**src/rtl/p3_pkg.sv**
```systemverilog
// ============================================================================
//  Module   : p3_pkg
//  Brief    : Shared constants, command codes and parser state encoding.
//  Revision : 1.0 - initial release
// ============================================================================
`default_nettype none

package p3_pkg;

   localparam logic [7:0] SOF       = 8'hFE;
   localparam logic [7:0] EOF       = 8'hEF;

   localparam logic [7:0] CMD_SIZE  = 8'h01;
   localparam logic [7:0] CMD_START = 8'h03;
   localparam logic [7:0] CMD_LOAD  = 8'h04;

   typedef enum logic [2:0] {
      ST_IDLE    = 3'd0,
      ST_LEN     = 3'd1,
      ST_CMD     = 3'd2,
      ST_PAYLOAD = 3'd3,
      ST_EOFCHK  = 3'd4
   } parser_state_t;

endpackage

`default_nettype wire

```
**src/rtl/timeout_counter.sv**
```systemverilog
// ============================================================================
//  Module   : timeout_counter
//  Brief    : Idle-cycle counter that saturates at LIMIT and flags it.
//  Revision : 1.0 - initial release
// ============================================================================
`default_nettype none

module timeout_counter #(
   parameter int LIMIT = 20000
) (
   input  logic clk,
   input  logic rst_n,
   input  logic i_clear,
   input  logic i_enable,
   output logic o_limit
);

   localparam int CW = $clog2(LIMIT + 1);

   logic [CW-1:0] r_count;
   logic          w_at_limit;

   assign w_at_limit = (r_count == CW'(LIMIT));
   assign o_limit    = w_at_limit;

   always_ff @(posedge clk or negedge rst_n) begin
      if (!rst_n) begin
         r_count <= '0;
      end else if (i_clear) begin
         r_count <= '0;
      end else if (i_enable && !w_at_limit) begin
         r_count <= r_count + CW'(1);
      end
   end

endmodule

`default_nettype wire

```
**src/rtl/uart_frame_parser.sv**
```systemverilog
// ============================================================================
//  Module   : uart_frame_parser
//  Brief    : Validates FE <len> <cmd> <payload..> EF frames from the UART RX.
//  Revision : 1.0 - initial release
// ============================================================================
`default_nettype none

module uart_frame_parser
   import p3_pkg::*;
#(
   parameter int WORD_LENGTH    = 8,
   parameter int TIMEOUT_CYCLES = 20000
) (
   input  logic                   clk,
   input  logic                   reset,
   input  logic [WORD_LENGTH-1:0] rx_data,
   input  logic                   rx_valid,
   input  logic                   rx_err,
   output logic [WORD_LENGTH-1:0] cmd,
   output logic                   cmd_valid,
   output logic [WORD_LENGTH-1:0] payload_data,
   output logic                   payload_valid,
   output logic [WORD_LENGTH-1:0] payload_index,
   output logic                   frame_done,
   output logic                   frame_err
);

   parser_state_t          r_state, w_state;
   logic [WORD_LENGTH-1:0] r_len, w_len;
   logic [WORD_LENGTH-1:0] r_pcnt, w_pcnt;
   logic [WORD_LENGTH-1:0] r_cmd, w_cmd;
   logic [WORD_LENGTH-1:0] r_pdata, w_pdata;
   logic [WORD_LENGTH-1:0] r_pidx, w_pidx;
   logic                   r_cmd_valid, w_cmd_valid;
   logic                   r_pvalid, w_pvalid;
   logic                   r_done, w_done;
   logic                   r_err, w_err;
   logic                   w_timeout;
   logic                   w_in_frame;
   logic                   w_last_payload;

   assign w_in_frame     = (r_state != ST_IDLE);
   assign w_last_payload = ((r_pcnt + WORD_LENGTH'(1)) == (r_len - WORD_LENGTH'(2)));

   // Counter is held at zero while idle so every frame starts with a fresh budget.
   timeout_counter #(
      .LIMIT (TIMEOUT_CYCLES)
   ) u_timeout (
      .clk      (clk),
      .rst_n    (reset),
      .i_clear  (rx_valid || !w_in_frame),
      .i_enable (w_in_frame),
      .o_limit  (w_timeout)
   );

   always_ff @(posedge clk or negedge reset) begin
      if (!reset) begin
         r_state     <= ST_IDLE;
         r_len       <= '0;
         r_pcnt      <= '0;
         r_cmd       <= '0;
         r_pdata     <= '0;
         r_pidx      <= '0;
         r_cmd_valid <= 1'b0;
         r_pvalid    <= 1'b0;
         r_done      <= 1'b0;
         r_err       <= 1'b0;
      end else begin
         r_state     <= w_state;
         r_len       <= w_len;
         r_pcnt      <= w_pcnt;
         r_cmd       <= w_cmd;
         r_pdata     <= w_pdata;
         r_pidx      <= w_pidx;
         r_cmd_valid <= w_cmd_valid;
         r_pvalid    <= w_pvalid;
         r_done      <= w_done;
         r_err       <= w_err;
      end
   end

   always_comb begin
      w_state     = r_state;
      w_len       = r_len;
      w_pcnt      = r_pcnt;
      w_cmd       = r_cmd;
      w_pdata     = r_pdata;
      w_pidx      = r_pidx;
      w_cmd_valid = 1'b0;
      w_pvalid    = 1'b0;
      w_done      = 1'b0;
      w_err       = 1'b0;

      // A byte arriving on the limit cycle takes priority over the timeout.
      if (rx_valid) begin
         if (rx_err) begin
            if (w_in_frame) begin
               w_err   = 1'b1;
               w_state = ST_IDLE;
            end
         end else begin
            case (r_state)
               ST_IDLE: begin
                  if (rx_data == SOF) w_state = ST_LEN;
               end
               ST_LEN: begin
                  w_len = rx_data;
                  if (rx_data < WORD_LENGTH'(2)) begin
                     w_err   = 1'b1;
                     w_state = ST_IDLE;
                  end else begin
                     w_pcnt  = '0;
                     w_pidx  = '0;
                     w_state = ST_CMD;
                  end
               end
               ST_CMD: begin
                  w_cmd       = rx_data;
                  w_cmd_valid = 1'b1;
                  w_state     = (r_len == WORD_LENGTH'(2)) ? ST_EOFCHK : ST_PAYLOAD;
               end
               ST_PAYLOAD: begin
                  w_pdata  = rx_data;
                  w_pidx   = r_pcnt;
                  w_pvalid = 1'b1;
                  w_pcnt   = r_pcnt + WORD_LENGTH'(1);
                  if (w_last_payload) w_state = ST_EOFCHK;
               end
               ST_EOFCHK: begin
                  w_done  = (rx_data == EOF);
                  w_err   = (rx_data != EOF);
                  w_state = ST_IDLE;
               end
               default: w_state = ST_IDLE;
            endcase
         end
      end else if (w_timeout && w_in_frame) begin
         w_err   = 1'b1;
         w_state = ST_IDLE;
      end
   end

   assign cmd           = r_cmd;
   assign cmd_valid     = r_cmd_valid;
   assign payload_data  = r_pdata;
   assign payload_valid = r_pvalid;
   assign payload_index = r_pidx;
   assign frame_done    = r_done;
   assign frame_err     = r_err;

endmodule

`default_nettype wire

```
**config.mk**
```make
export PLATFORM = asap7
export DESIGN_NAME = uart_frame_parser
export DESIGN_NICKNAME = d
export VERILOG_FILES = /design/src/rtl/p3_pkg.sv /design/src/rtl/timeout_counter.sv /design/src/rtl/uart_frame_parser.sv
export SDC_FILE = /design/constraint.sdc
export NUM_CORES = 1
export LEC_CHECK = 0
export ABC_AREA = 1
export BUFFER_PORTS_ARGS = -buffer_cell BUFx2_ASAP7_75t_R
export CAP_MARGIN = 15
export CORE_ASPECT_RATIO = 0.7
export CORE_MARGIN = 1
export CORE_UTILIZATION = 62
export CORNER = WC
export CTS_BUF_LIST = BUFx8_ASAP7_75t_R
export CTS_CLUSTER_DIAMETER = 40
export CTS_CLUSTER_SIZE = 24
export DETAILED_ROUTE_END_ITERATION = 8
export PLACE_DENSITY = 0.84
export SLEW_MARGIN = 40
export SYNTH_ARGS = -nofsm -noshare
export SYNTH_HDL_FRONTEND = slang
export SYNTH_HIERARCHICAL = 1
export SYNTH_MINIMUM_KEEP_SIZE = 0
export SYNTH_SLANG_ARGS = --single-unit
```
**constraint.sdc**
```tcl
# times in ps, capacitances in fF
create_clock -name clk -period 550 [get_ports clk]
set_clock_uncertainty 15 [all_clocks]
set_input_delay 82.5 -clock clk [delete_from_list [all_inputs] [get_ports clk]]
set_output_delay 82.5 -clock clk [all_outputs]
set_load 0.5 [all_outputs]
```
==> results.toml, run 1 <==
[route]
wirelength_mm = 1.09
wire_per_inst_um = 1.71
avgViaCountPerCell = 6.76
drc = 0
ant_nets = 0
dr.pass1.iters = 4
vias = 4290
drt_iter0_markers = 60

[power_and_ir_drop]
total_power_uw = 529
pwr_density_cell_nw_per_um2 = 7390
p_int_uw = 317
p_sw_share_pct = 40.0
pwr-share-clk_pct = 19.3
seq_power_share_pct = 32.7
p_comb_share_pct = 48.0
ir_drop_v = 0.00237
p_switching_uw = 211
power.leakage_nw = 698

[placed_design]
placement.io_buffers = 39
globalplace.congestion = 0.585
place_hpwl_um = 843

[critical_path]
cp-end-kind = "flop"
cp.arrival_ps = 533
cp.required_ps = 580
cp_max_fo = 5
reg2reg_depth = 10
critPathKind = "flop to flop"
cp-startpoint = "r_len[2]"
reg2reg_from = "r_len[2]"
rrSetupSlack_ps = 47
r2r-end = "r_state[0]"
cp-start-kind = "flop"

[logic_synthesis]
seq_area_frac_synth_pct = 37.9
synthTopCellsByArea = "DFFASRHQNx1 (38%), NOR2x1 (10%), NAND2x1 (6.1%)"
syn_area_um2 = 62.1
synth.top_cell.area_share_pct = 37.9
ys_ff_latch = 62
syn_area_per_cell_um2 = 0.134
ys_warn_count = 33
synth_cell_type_count = 32
netlist_instances = 463
synth_top_area_cell = "DFFASRHQNx1"

[timing]
period_needed_ps = 503
timing.fmax_ghz = 1.99
maxSlewViolCount = 0
worstMarginPinSlew_ps = 146
final.setup.tns_ps = 0
finalHoldViolCount = 0
max_slew_margin_pct = 54.2
finalSetupViolCount = 0
grt_setup_unrepaired = "false"
period_share_pct = 91.5

[die]
die_area_um2 = 145
core_um2 = 96.7
die_h_um = 10.4
rows = 30
initial_core_util_pct = 64.2
dieWidth_um = 14.0
io_pins = 40

[clocking]
numCtsBuffers = 9
cts_tree = "built"
cts_buffer_depth = 2
cts-htree-levels = 3
cts_root_buf = "BUFx8"
clock-sinks = 62
post_cts_resized = 0
cts.clk_slew.worst_paths_ps = 22
clock_latency_ps = 75

[global_route]
grt_max_degree = 24
grt_pass1_vias = 3771
grt_overflow = 0
grt_pass1_wl_mm = 1.77
track_usage_pct = 9.45

[final_layout]
nets = 582
layout.area.seq_um2 = 23.5
diodes = 0
synthToLayoutAreaGrowth_pct = 15.2
fillers = 479
multi_input_area_um2 = 33.2
drive_above_1_share_pct = 25.2

[job]
cap_violations = 0

[hold_path]
min-delay-path-class = "input port to asynchronous set/reset pin"

[run_status]
status = "completed"
-- state kept, by name, indices dropped and copies added (netlist names) --
name and flops:
cmd 8, r_len 8, frame_err 1, payload_index 8
frame_done 1, cmd_valid 1, u_timeout/r_count 15, r_pcnt 8
r_state 3, payload_data 8, payload_valid 1
-- through the flow --
step	hold WS [ps]	std cells	setup WS (ps)	utilization (%)	instance area, um2
after CTS	20.8	635	46.7	74.0	71.5
after detailed placement	69.3	618	46.4	71.4	69.0
after global placement	68.8	614	58.2	70.6	68.3
after floorplan	39.3	523	41.2	-	64.7
final	21.7	635	46.8	74.0	71.5
after global routing	20.6	635	31.0	74.0	71.5
-- cell usage after synthesis (all sizes together) --
cell,n
INV,72
AND4,5
TIEHI,2
AOI21,9
NOR2,81
XOR2,15
AO21,30
AND2,15
AND5,4
OR3,3
BUF,22
NAND3,20
OAI21,27
AND3,10
NAND2,53
OAI22,12
DFFASRHQN,62
OR2,1
NOR3,2
XNOR2,3
OA211,1
OA21,14
-- routing by layer --
metal / vias to the layer above / global-route usage [%] / routed length [um]
M7: - / 0 / 0
M2: 2320 / 25.5 / 434
M6: 0 / 0 / 0
M4: 24 / 3.49 / 163
M3: 338 / 15.8 / 472
M5: 0 / 1.96 / 18
M1: 1608 / - / -
-- logic make-up (layout without fill, tap and decap cells) --
family	after synthesis	count (layout)	synth area share, %
other	2	62	0.141
flip-flops	62	62	37.9
XOR/XNOR	18	18	4.67
AND/OR/NAND/NOR	194	194	32.4
AO/OA/AOI/OAI	93	93	16.3
buffers and inverters	94	146	8.60
-- power groups by stage --
stage	Sequential, mW	Combinational (mW)	Clock, mW
4_1_cts	0.173	0.254	0.102
5_1_grt	0.176	0.267	0.106
6_report	0.173	0.254	0.102
3_5_place_dp	0.174	0.253	0
2_1_floorplan	0.168	0.213	0
3_3_place_gp	0.174	0.249	0
-- cell type report --
cell class / instances / share of cell area [%]
Clock buffer: 12 / 2.94
Clock inverter: 4 / 0.489
Inverter: 72 / 4.44
Multi-Input combinational cell: 305 / 46.4
Sequential cell: 62 / 32.9
Tap cell: 60 / 2.45
Tie cell: 62 / 3.79
Timing Repair Buffer: 58 / 6.67
-- layout by cell type, fill, tap and decap left out, types with 3 or more instances in the layout --
| master | count |
|---|---|
| OA21x2 | 14 |
| XOR2x2 | 14 |
| AOI21x1 | 9 |
| NAND2x1 | 43 |
| AO21x1 | 30 |
| AND2x2 | 13 |
| NAND3x1 | 19 |
| INVx1 | 70 |
| OAI22x1 | 12 |
| XNOR2x2 | 3 |
| TIEHIx1 | 62 |
| AND5x1 | 4 |
| NOR2x2 | 9 |
| OR3x1 | 3 |
| AND4x1 | 4 |
| OAI21x1 | 27 |
| NOR2x1 | 72 |
| DFFASRHQNx1 | 62 |
| BUFx8 | 12 |
| AND3x1 | 10 |
| NAND2x2 | 10 |
| BUFx2 | 50 |
| BUFx3 | 4 |
-- worst max-delay path by stage --
stage	slack [ps]	to	depth (start not counted)
after global routing	31	r_state[0]	10
after floorplan	41	u_timeout/r_count[10]	9
after detailed placement	46	r_state[0]	10
after CTS	47	r_state[0]	10
after global placement	58	r_state[2]	10
final	47	r_state[0]	10
-- timing repair --
item                                   4_1_cts  5_1_grt
setup endpoints to repair                    0        0
endpoints found under the hold margin        4        0
setup buffers                                0        0
hold buffers                                 1        0
-- worst max-delay path: stages (launching register included) --
cell         delay [ps]
DFFASRHQNx1         127
NAND2x2              53
NOR2x1               36
NAND2x1              23
XOR2x2               52
XOR2x2               43
NAND2x1              18
NOR2x1               19
AOI21x1              33
OAI21x1              29
NAND2x2              23
Power figures use the tool's default switching activity.
==> inputs of run 2 (changes only) <==
Settings changed: PLACE_DENSITY 0.84 to 0.86.
==> run 2 against run 1 <==
Effect of this change: core utilization fell by 0.17 points; clock power fell by 9.5%; critical path type unchanged; sequential cell count unchanged; first-iteration DRC count increased by 30%; combinational power rose by 2%; total power shrank 1.1%; worst hold slack worse by 11 ps; global-route usage up 0.51 points; critical endpoint unchanged; largest cell class unchanged; fmax fell by 1.9%.
==> results.toml, run 2 (same netlist as run 1, synthesis figures left out) <==
[timing]
finalSetupViolCount = 0
fin_ws_ps = 37.2
maxSlewViolCount = 0
period_share_pct = 93.2
grt_setup_unrepaired = "false"
max_slew_margin_pct = 54.2
whs_ps = 11.2
finalHoldViolCount = 0
timing.fmax_ghz = 1.95
period_needed_ps = 513
worstMarginPinSlew_ps = 146
final.setup.tns_ps = 0

[global_route]
grt_max_degree = 20
grt_overflow = 0
grt_pass1_vias = 3825
track_usage_pct = 9.96
grt_pass1_wl_mm = 1.84

[placed_design]
globalplace.congestion = 0.601
pre_cts_slack_ps = 40.9
placement.io_buffers = 39
place_hpwl_um = 896
dpl_cell_area_um2 = 69.1

[route]
vias = 4262
wire_per_inst_um = 1.82
wirelength_mm = 1.16
ant_nets = 0
route.m3.wl_um = 527
drc = 0
dr.pass1.iters = 4
avgViaCountPerCell = 6.68
drt_iter0_markers = 78
top_layer = "M5"
dr_wl_m4_um = 178
wl_m2_um = 433

[clocking]
cts_tree = "built"
clock-sinks = 62
cts_root_buf = "BUFx8"
numCtsBuffers = 9
hold_buffers = 1
cts.clk_slew.worst_paths_ps = 23
clock_latency_ps = 75
cts_buffer_depth = 2
cts_setup_buffers = 0
cts-htree-levels = 3
post_cts_resized = 0

[die]
die_h_um = 10.4
dieWidth_um = 14.0
die_area_um2 = 145
initial_core_util_pct = 64.2
core_um2 = 96.7
rows = 30
io_pins = 40

[final_layout]
max_flop_register = "u_timeout/r_count"
final_common_cell = "NOR2x1"
largest_reg_flops = 15
multi_input_area_um2 = 33.2
nets = 585
diodes = 0
synthToLayoutAreaGrowth_pct = 14.9
mostFrequentLayoutCells = "NOR2x1 (72), INVx1 (70), DFFASRHQNx1 (62), TIEHIx1 (62), BUFx2 (51)"
design_area_um2 = 71.4
layout.area.seq_um2 = 23.5
drive_above_1_share_pct = 25.6
fillers = 493
final_util_pct = 73.8

[critical_path]
cp.arrival_ps = 543
cp_max_fo = 6
crit_family = "simple AND/OR/NAND/NOR gates"
reg2reg_depth = 8
critPathKind = "flop to flop"
crit_slowest_cell = "DFFASRHQNx1"
crit_buf_inv = 2
cp.required_ps = 580
reg2reg_from = "r_state[2]"
r2r-end = "r_state[0]"
rrSetupSlack_ps = 37
cp-end-kind = "flop"
cp-start-kind = "flop"
critPathMaxStageDelay_ps = 104
cp_cell_sequence = "INVx1 -> NOR2x1 -> NAND2x1 -> NOR2x1 -> INVx1 -> AOI21x1 -> OAI21x1 -> NAND2x2"

[power_and_ir_drop]
ir_drop_v = 0.00215
power.leakage_nw = 693
pwr_density_cell_nw_per_um2 = 7330

[run_status]
status = "completed"

[hold_path]
min-delay-path-class = "input port to asynchronous set/reset pin"

[job]
cap_violations = 0
run 2: cell types whose count changed in the layout (fill, tap and decap cells not counted), sizes merged:
cell | before | now
INV | 76 | 79
run 2: worst max-delay path by stage:
stage	start	to	slack [ps]	cells past startpoint
finish	r_state[2]	r_state[0]	37	8
detailed placement	r_len[1]	r_state[0]	41	10
floorplan	r_state[1]	u_timeout/r_count[10]	41	9
global route	r_state[2]	r_state[0]	21	8
CTS	r_len[1]	r_state[0]	40	10
global placement	r_len[1]	r_state[2]	59	10
run 2: area by class of cell:
| class | instances | area share (%) |
|---|---|---|
| Tap cell | 60 | 2.45 |
| Inverter | 72 | 4.45 |
| Clock buffer | 9 | 2.21 |
| Timing Repair Buffer | 61 | 6.85 |
| Clock inverter | 7 | 0.838 |
| Sequential cell | 62 | 32.9 |
| Tie cell | 62 | 3.80 |
| Multi-Input combinational cell | 305 | 46.5 |
run 2: through the flow:
stage                     std cells  total power [mW]
final                           638             0.523
after global routing            638             0.543
after CTS                       638             0.524
after detailed placement        621             0.431
after global placement          615             0.421
after floorplan                 523             0.382
run 2: power breakdown:
group	switching, mW	leakage (nW)	internal, mW
combinational	0.138	519	0.121
sequential	0.0345	135	0.137
clock	0.0440	39.2	0.0482
run 2: layer usage:
layer	GRT usage, %	vias up
M3	17.1	331
M4	4.84	28
M5	2.16	0
M7	0	-
M2	25.3	2289
M1	-	1614
M6	0	0
==> inputs of run 3 (changes only) <==
Clock period 550 ps to 520 ps, I/O delays scaled along.
==> run 3 against run 2 <==
Effect of this change: routed wire length shrank 2.7%; critical path depth grew 1; combinational power grew 8.9%; critical path type unchanged; total power grew 7.3%; worst hold slack gained 1.9 ps; worst setup slack lost 19 ps; sequential cell count is the same; sequential share of layout area shrank 0.40 points; fmax grew 2.3%; core utilization grew 0.91 points; sequential power grew 5%.
==> results.toml, run 3 (same netlist as run 1, synthesis figures left out) <==
[run_status]
status = "completed"

[clocking]
cts_root_buf = "BUFx8"
clock_latency_ps = 75
cts.clk_slew.worst_paths_ps = 22
clock-sinks = 62
cts_tree = "built"
cts_buffer_depth = 2
numCtsBuffers = 9
cts-htree-levels = 3

[hold_path]
min-delay-path-class = "input port to asynchronous set/reset pin"

[route]
dr_wl_m4_um = 165
route.m3.wl_um = 506
ant_nets = 0
avgViaCountPerCell = 6.60
wirelength_mm = 1.13
vias = 4280
drt_iter0_markers = 90
wl_m2_um = 441
wire_per_inst_um = 1.74
drc = 0
dr.pass1.iters = 3

[critical_path]
cp-end-kind = "flop"
reg2reg_depth = 9
critPathKind = "flop to flop"
critPathMaxStageDelay_ps = 112
crit_slowest_cell = "DFFASRHQNx1"
cp_max_fo = 5
cp.arrival_ps = 531
crit_family = "simple AND/OR/NAND/NOR gates"
cp-start-kind = "flop"
crit_top_cell = "NAND2x2"
cp.required_ps = 549
cp_cell_sequence = "NOR2x2 -> NAND2x2 -> XNOR2x2 -> XOR2x2 -> NAND2x1 -> NOR2x1 -> AOI21x1 -> OAI21x1 -> NAND2x2"
r2r-end = "r_state[2]"
reg2reg_from = "r_pcnt[1]"
crit_buf_inv = 0
rrSetupSlack_ps = 18

[global_route]
grt_pass1_wl_mm = 1.83
grt_overflow = 0
track_usage_pct = 9.78
grt_pass1_vias = 3803
grt_max_degree = 54

[die]
die_area_um2 = 145
rows = 30
dieWidth_um = 14.0
core_um2 = 96.7
io_pins = 40
initial_core_util_pct = 64.2
die_h_um = 10.4

[final_layout]
diodes = 0
synthToLayoutAreaGrowth_pct = 16.3
drive_above_1_share_pct = 26.7
largest_reg_flops = 15
nets = 595
max_flop_register = "u_timeout/r_count"
mostFrequentLayoutCells = "NOR2x1 (72), INVx1 (71), DFFASRHQNx1 (62), TIEHIx1 (62), BUFx2 (60)"
fin_cells = 648
final_common_cell = "NOR2x1"

[power_and_ir_drop]
ir_drop_v = 0.00260
pwr_density_cell_nw_per_um2 = 7770
power.leakage_nw = 709

[timing]
period_share_pct = 96.4
max_slew_margin_pct = 55.1
finalHoldViolCount = 0
worstMarginPinSlew_ps = 144
fin_ws_ps = 18.5
grt_setup_unrepaired = "false"
maxSlewViolCount = 0
period_needed_ps = 502
finalSetupViolCount = 0
timing.fmax_ghz = 1.99
final.setup.tns_ps = 0

[job]
cap_violations = 0

[placed_design]
placement.io_buffers = 39
place_inst = 625
globalplace.congestion = 0.569
pre_cts_slack_ps = 16.6
place_hpwl_um = 852
## run 3: timing repair
action                                 in CTS  in global routing
setup endpoints to repair                   0                  3
hold buffers                                0                  1
setup buffers                               0                  4
gates resized for setup                     0                  1
endpoints found under the hold margin       0                  5
## run 3: worst reg2reg max path, delay by kind of cell (launching register included)
| kind | cells | stage delay, ps |
|---|---|---|
| AOI/OAI and AO/OA | 2 | 66 |
| xor gates and xnor gates | 2 | 114 |
| DFF | 1 | 112 |
| and+or+nand+nor | 5 | 165 |
## run 3: how the worst max path moves through the flow
stage,cells past startpoint,end,slack (ps),startpoint
2_1_floorplan,9,u_timeout/r_count[10],11,r_state[1]
3_3_place_gp,9,r_state[2],30,r_pcnt[1]
3_5_place_dp,9,r_state[2],17,r_pcnt[1]
4_1_cts,9,r_state[2],10,r_pcnt[1]
5_1_grt,9,r_state[0],2,r_pcnt[1]
6_report,9,r_state[2],18,r_pcnt[1]
## run 3: power by group
part	total, mW	switching, mW	internal [mW]
clock	0.0987	0.0440	0.0546
sequential	0.180	0.0352	0.145
combinational	0.282	0.149	0.133
## run 3: routing by layer
layer  global-route usage [%]  vias to the layer above  share of wire (%)
M1                          -                     1636                  -
M2                       25.8                     2334                 39
M3                       16.7                      288                 45
M4                       3.99                       22                 15
M5                       1.96                        0                1.3
M6                          0                        0                  0
M7                          0                        -                  0
## run 3: area by class of cell
| cell class | instances | area (um2) |
|---|---|---|
| fillers | 476 | 24.4 |
| well taps | 60 | 1.75 |
| multi-input cells | 305 | 33.2 |
| clock inverters | 6 | 0.452 |
| repair buffers | 71 | 5.73 |
| clock buffers | 10 | 1.75 |
| flip-flops and latches | 62 | 23.5 |
| tie cells | 62 | 2.71 |
| inverters | 72 | 3.18 |
## run 3: through the flow
step                      total power [mW]  utilization, %  instance area (um2)  hold slack, ps
after floorplan                      0.404               -                 64.7            34.8
after global placement               0.450            71.3                 68.9            69.2
after detailed placement             0.455            71.5                 69.1            69.2
after CTS                            0.555            73.8                 71.3            24.8
after global routing                 0.582            74.7                 72.2            10.1
final                                0.561            74.7                 72.2            13.1
